--- src/rtl/pipe_hazard_ctrl.sv ---
// pipe_hazard_ctrl: stall/flush sequencer for the front of the 5-stage pipeline.
// Handles load-use bubbles, branch mispredict flushes, multi-cycle FP holds
// and data-cache miss freezes. Optional performance counters are built when
// HAZ_PERF_CNT_EN is defined.
module pipe_hazard_ctrl #(
    parameter int unsigned FP_LAT = 4
`ifdef HAZ_PERF_CNT_EN
    ,
    parameter int unsigned CNT_W  = 32
`endif
) (
    input  logic             clk,
    input  logic             rst,
    input  logic [4:0]       id_rs1,
    input  logic [4:0]       id_rs2,
    input  logic             id_use_rs1,
    input  logic             id_use_rs2,
    input  logic [4:0]       ex_rd,
    input  logic             ex_MemRd,
    input  logic             ex_mispredict,
    input  logic             ex_fp_start,
    input  logic             dcache_miss,
    input  logic             dcache_ready,
    output logic             pc_stall,
    output logic             ifid_stall,
    output logic             idex_stall,
    output logic             exmem_stall,
    output logic             ifid_flush,
    output logic             idex_flush,
`ifdef HAZ_PERF_CNT_EN
    output logic [CNT_W-1:0] perf_stall_cnt,
    output logic [CNT_W-1:0] perf_flush_cnt,
`endif
    output logic             busy
);

    localparam int unsigned FP_CNT_W = 4;
    localparam bit          FP_EN    = (FP_LAT > 1);
    // Remaining FP_BUSY cycles after the first one; the start cycle itself is in RUN.
    localparam logic [FP_CNT_W-1:0] FP_INIT = FP_EN ? FP_CNT_W'(FP_LAT - 2) : '0;

    typedef enum logic [1:0] {
        RUN      = 2'd0,
        FP_BUSY  = 2'd1,
        MEM_WAIT = 2'd2
    } state_e;

    state_e              state_q, state_d;
    logic [FP_CNT_W-1:0] fp_cnt_q, fp_cnt_d;
    logic                lu;

    // Load-use hazard between the EX-stage load and the decode sources.
    always_comb begin
        lu = ex_MemRd && (ex_rd != 5'd0) &&
             ((id_use_rs1 && (id_rs1 == ex_rd)) || (id_use_rs2 && (id_rs2 == ex_rd)));
    end

    // State and FP countdown register.
    always_ff @(posedge clk or negedge rst) begin
        if (!rst) begin
            state_q  <= RUN;
            fp_cnt_q <= '0;
        end else begin
            state_q  <= state_d;
            fp_cnt_q <= fp_cnt_d;
        end
    end

    // Next-state and combinational stall/flush controls.
    always_comb begin
        state_d     = state_q;
        fp_cnt_d    = fp_cnt_q;
        pc_stall    = 1'b0;
        ifid_stall  = 1'b0;
        idex_stall  = 1'b0;
        exmem_stall = 1'b0;
        ifid_flush  = 1'b0;
        idex_flush  = 1'b0;
        busy        = (state_q != RUN);

        unique case (state_q)
            RUN: begin
                if (dcache_miss) begin
                    pc_stall    = 1'b1;
                    ifid_stall  = 1'b1;
                    idex_stall  = 1'b1;
                    exmem_stall = 1'b1;
                    state_d     = MEM_WAIT;
                end else if (ex_mispredict) begin
                    ifid_flush = 1'b1;
                    idex_flush = 1'b1;
                end else if (ex_fp_start && FP_EN) begin
                    pc_stall   = 1'b1;
                    ifid_stall = 1'b1;
                    idex_stall = 1'b1;
                    fp_cnt_d   = FP_INIT;
                    state_d    = FP_BUSY;
                end else if (lu) begin
                    // The bubble clears ex_MemRd next cycle, ending the hazard.
                    pc_stall   = 1'b1;
                    ifid_stall = 1'b1;
                    idex_flush = 1'b1;
                end
            end
            FP_BUSY: begin
                pc_stall   = 1'b1;
                ifid_stall = 1'b1;
                idex_stall = 1'b1;
                if (dcache_miss) begin
                    // Countdown is frozen and resumes once the refill completes.
                    exmem_stall = 1'b1;
                    state_d     = MEM_WAIT;
                end else if (fp_cnt_q == '0) begin
                    state_d = RUN;
                end else begin
                    fp_cnt_d = fp_cnt_q - FP_CNT_W'(1);
                end
            end
            MEM_WAIT: begin
                pc_stall    = 1'b1;
                ifid_stall  = 1'b1;
                idex_stall  = 1'b1;
                exmem_stall = 1'b1;
                if (dcache_ready) begin
                    state_d = (fp_cnt_q != '0) ? FP_BUSY : RUN;
                end
            end
            default: begin
                state_d = RUN;
            end
        endcase
    end

`ifdef HAZ_PERF_CNT_EN
    logic [CNT_W-1:0] perf_stall_q, perf_stall_d;
    logic [CNT_W-1:0] perf_flush_q, perf_flush_d;

    // Saturating stall/flush cycle counters.
    always_comb begin
        perf_stall_d = perf_stall_q;
        perf_flush_d = perf_flush_q;
        if (pc_stall && (perf_stall_q != '1)) begin
            perf_stall_d = perf_stall_q + CNT_W'(1);
        end
        if (idex_flush && (perf_flush_q != '1)) begin
            perf_flush_d = perf_flush_q + CNT_W'(1);
        end
    end

    // Counter registers.
    always_ff @(posedge clk or negedge rst) begin
        if (!rst) begin
            perf_stall_q <= '0;
            perf_flush_q <= '0;
        end else begin
            perf_stall_q <= perf_stall_d;
            perf_flush_q <= perf_flush_d;
        end
    end

    assign perf_stall_cnt = perf_stall_q;
    assign perf_flush_cnt = perf_flush_q;
`endif

endmodule

--- config.mk ---
export PLATFORM = ihp-sg13g2
export DESIGN_NAME = pipe_hazard_ctrl
export DESIGN_NICKNAME = d
export VERILOG_FILES = /design/src/rtl/pipe_hazard_ctrl.sv
export SDC_FILE = /design/constraint.sdc
export NUM_CORES = 1
export LEC_CHECK = 0
export BUFFER_PORTS_ARGS = -buffer_cell sg13g2_buf_2
export CORE_AREA = 18 18 81 84
export CTS_BUF_LIST = sg13g2_buf_16
export DETAILED_ROUTE_END_ITERATION = 12
export DIE_AREA = 0 0 99 102
export PLACE_DENSITY_LB_ADDON = 0.2
export SLEW_MARGIN = 25
export SYNTH_ARGS = -nofsm -noshare
export SYNTH_HDL_FRONTEND = slang
export SYNTH_SLANG_ARGS = --single-unit
--- constraint.sdc ---
create_clock -name clk -period 0.8 [get_ports clk]
set_input_delay 0.16 -clock clk [delete_from_list [all_inputs] [get_ports clk]]
set_output_delay 0.16 -clock clk [all_outputs]
set_load 0.01 [all_outputs]
==> Word-level counts from Yosys, hierarchy flattened <==
Cells that the tools add are included.
W data, S select, Z words.
{ "totals": {"reg_bits": 6, "out_inout_bits": 7, "wordCells": 63} }
{ "op_classes": {"addsub": 1, "n_eq_ne": 13, "muxes": 32, "reduce_logical": 15} }
{ "op_table": {"columns": ["cell", "n"], "rows": [
  ["$mux W4", 5],
  ["$mux W1", 16],
  ["$mux W2", 6],
  ["$ne A2 B2 Y1 const B", 6],
  ["$eq A5 B5 Y1", 2],
  ["$ne A3 B3 Y1 const B", 3],
  ["$pmux W4 S2", 1],
  ["$pmux W1 S2", 3],
  ["$pmux W2 S3", 1],
  ["$reduce_and A6 Y1", 1],
  ["$reduce_bool A5 Y1", 1],
  ["$logic_and A1 B1 Y1", 4],
  ["$logic_not A4 Y1", 1],
  ["$reduce_and A4 Y1", 1],
  ["$reduce_bool A2 Y1", 2],
  ["$reduce_bool A4 Y1", 1],
  ["$reduce_or A2 Y1", 2],
  ["$sub A4 B1 Y4 const B", 1],
  ["$eq A2 B1 Y1 const B", 1],
  ["$eq A2 B2 Y1 const B", 1],
  ["$logic_not A2 Y1", 1],
  ["$logic_or A1 B1 Y1", 1]
]} }

==> Longest topological paths before layout <==
{ "depth": {"ltp_word": 9, "mapped_depth": 5, "depth_no_buf": 4} }

==> Worst setup path after synthesis <==
No wires, ideal clock.
{ "synth_timing": {"kind": "input -> output", "start": "in ex_rd[2]", "end": "out pc_stall", "arrival_time_ns": 0.797, "required_time_ns": 0.640, "slack_ns": -0.157, "stages": 5, "cell_sequence": "xor2_1 nor4_1 a22oi_1 o21ai_1 buf_1"} }
{ "synth_via": {"elab_chain_cells": 9} }
{ "synth_rtl": {"columns": ["item", "line", "text"], "rows": [
  ["from (decl)", "18", "input logic [4:0] ex_rd,"],
  ["$eq A5 B5 Y1", "55", "((id_use_rs1 && (id_rs1 == ex_rd)) || (id_use_rs2 && (id_rs2 == ex_rd)));"],
  ["$logic_and A1 B1 Y1", "55", null],
  ["$logic_or A1 B1 Y1", "55", null],
  ["$logic_and A1 B1 Y1 *", "54", "lu = ex_MemRd && (ex_rd != 5'd0) &&"],
  ["$mux W1 * (4 in a row)", null, null],
  ["$pmux W1 S2 *", null, null],
  ["to (decl)", "24", "output logic pc_stall,"]
]} }
Every way passes the cells marked *; elsewhere a longest branch is shown, timed or not.

==> Worst setup path in the final report <==
{ "layout_timing": {"start": "in ex_rd[2]", "end": "out ifid_stall"} }
{ "layout_via": {"elab_chain_cells": 9} }
{ "layout_rtl": {"columns": ["item", "line", "text"], "rows": [
  ["$eq A5 B5 Y1", "55", null],
  ["$logic_and A1 B1 Y1", "55", null],
  ["$logic_or A1 B1 Y1", "55", null],
  ["$logic_and A1 B1 Y1 *", "54", null],
  ["$mux W1 *", "98", "end else if (lu) begin"],
  ["$mux W1 *", "92", "end else if (ex_fp_start && FP_EN) begin"],
  ["$mux W1 *", "89", "end else if (ex_mispredict) begin"],
  ["$mux W1 *", "83", "if (dcache_miss) begin"],
  ["$pmux W1 S2 *", "81", "unique case (state_q)"],
  ["to (decl)", "25", "output logic ifid_stall,"]
]} }
Marks and branches as above.

==> flow_summary.toml <==
[layout]
final_cell_mix = "buf_2, buf_1, o21ai_1, xor2_1, buf_8"
area_growth_pct = 99.40
nNetsFinal = 150
nFillCells = 253
final_common_cell = "buf_2"
drive_above_1_share_pct = 42.40
fin_area_um2 = 1809
num_antenna_cells = 0

[pwr]
leakagePower_nw = 154.5
vdd_drop_max_mv = 6.829
power_density_nw_per_um2 = 1243

[timing]
fin_worst_hold_slack_ps = 203.4
final_hold_viol_count = 0
drv_fanout = 0
finalMaxSlewViolations = 0
clock.fmax_mhz = 990.1
rsz0062_at_grt = "yes"
skew_ps = 0.5133
final.setup.worst_slack_ps = -210.0
finalCritPeriodShare_pct = 126.3
finalSetupViolations = 10
fin_crit_ps = 1010
tightest_slew_ps = 127.2
slew_headroom_pct = 94.93

[clock_tree]
numCtsBuffers = 3
cts_buffer_depth = 2
cts_root_buf = "buf_16"
cts_sinks = 6
insertion_delay_ps = 120
cts_max_level = 1
path_clk_slew_ps = 20
cts_tree = "done"

[route]
wl_metal3_um = 1116
wl_metal4_um = 7
drcViolationCount = 0
wl_metal2_um = 1696
first_iter_violations = 28
antenna_left = 0
via_per_inst = 4.976
wl_per_cell_um = 22.56
drt-total-wl_um = 2820
drt-pass1-iter-count = 4
vias = 622

[logic_synthesis]
synth_top_area_share_pct = 32.40
synth_area_leaders = "dfrbpq_1, xor2_1, o21ai_1"
syn_area_um2 = 907.2
synthCells = 67
yosysWarnings = 1
syn_nets = 91
yosysSeqAreaShare_pct = 32.40
yosys.area.top_type = "dfrbpq_1"
syn_avg_cell_area_um2 = 13.54
ys_seq_elements = 6
synth_cell_type_count = 20

[die]
row_count = 17
core_um2 = 4010
tapCellCount = 0
ios = 31
die-area_um2 = 10100
initial_core_util_pct = 22.62
die_x_um = 99
die_y_um = 102

[setup_path]
crit_type = "input port to output pin"
cpMostUsedCell = "o21ai_1"
r2r_slack_ps = -50
cp_cell_sequence = "buf_16 > or4_1 > o21ai_1 > nand2b_1 > o21ai_1 > buf_2"
crit_path_max_incr_delay_ps = 220
crit_required_ps = 640
crit_path_start_kind = "input port"
arrival_ps = 850
critPathSlowestCell = "or4_1"
r2r_cells = 6
cp-end-kind = "output pin"
cp_max_fo = 3

[global_route]
grt_overflow = 0
antenna_found_initial = 0
grt_pass1_vias = 676
grt_max_degree = 7
grtUsageTotal_pct = 4.141
grt_pass1_wl_um = 4456

[placement]
dp_hpwl_um = 2168
placed_area_um2 = 1323
globalplace.congestion = 0.5524
numPortBuffers = 30

[job]
cap_viol_max_count = 0

[run_status]
outcome = "finished, violations left"
failed_checks = "negative setup slack"

[min_path]
min_path_type = "input port to register"
min_path_cells = 2
report_power, final:
| group | switching [W] | total, W | internal, W |
|---|---|---|---|
| clock network | 0.000130 | 0.000678 | 0.000548 |
| logic | 0.000380 | 0.000946 | 0.000566 |
| registers | 0.0000744 | 0.000623 | 0.000549 |
repair_timing:
action,4_1_cts,5_1_grt
pin swaps,12,15
setup buffers,5,1
setup endpoints to repair,7,11
hold buffers,0,0
gates resized for setup,19,16
flip-flops by register name, summed over array words and instances, names as in the netlist:
signal and flops:
fp_cnt_q 4, state_q 2
kinds of logic after synthesis:
logic type / after synthesis / synth area share, %
and+or+nand+nor: 28 / 29.00
AOI/OAI and AO/OA: 17 / 18.79
buffers and inverters: 6 / 3.800
xor gates and xnor gates: 10 / 16.00
DFF: 6 / 32.40
worst max-delay path: cells and delay by family:
kind            cells  cell delay, ps
buf+inv             2             160
compound gates      2             210
simple gates        2             320
routing by layer:
metal / vias up / share of wire [%] / global-route usage (%)
Metal4: 0 / 0.25 / 0
Metal5: - / 0 / 0
Metal3: 4 / 40 / 5.686
Metal1: 356 / - / -
Metal2: 262 / 60 / 11.47
synthesized netlist by cell type:
master    number
dfrbpq_1       6
xor2_1         8
nor4_1         2
inv_1          5
or2_1          1
nand2_1        5
and2_1         2
nor2b_1        4
nand3_1        3
nor3_1         3
nor2_1         1
a22oi_1        2
a221oi_1       1
or4_1          3
o21ai_1       10
nand2b_1       4
xnor2_1        2
buf_1          1
a21o_1         2
a21oi_1        2
layout make-up:
class | count | area (µm²) | share of cell area [%]
clock buffers | 3 | 136.1 | 7.523
repair buffers | 55 | 687.7 | 38.01
inverters | 5 | 41.73 | 2.307
clock inverters | 1 | 5.443 | 0.3009
flip-flops and latches | 6 | 297.6 | 16.45
multi-input cells | 55 | 640.5 | 35.41
through the flow:
stage                     instances  total power (W)  setup slack [ps]  TNS (ps)  utilization [%]
final                           125         0.002248            -210.0    -796.2            45.11
after global routing            125         0.002370            -281.2     -1346            45.11
after CTS                       125         0.002146            -215.0    -722.8            42.22
after detailed placement        116         0.001210            -235.4     -1048            32.99
after global placement          116         0.001204            -213.6    -997.0            32.99
after floorplan                  67        0.0009093            -149.7    -187.9                -
path summary, 6_finish.rpt:
path                         startpoint           to
setup / recovery               ex_rd[2]   ifid_stall
hold / removal             dcache_ready   state_q[1]
setup reg to reg             state_q[0]   state_q[0]
hold reg to reg             fp_cnt_q[2]  fp_cnt_q[2]
max in group asynchronous           rst   state_q[1]
min in group asynchronous           rst  fp_cnt_q[2]
Power figures use the tool's default switching activity.
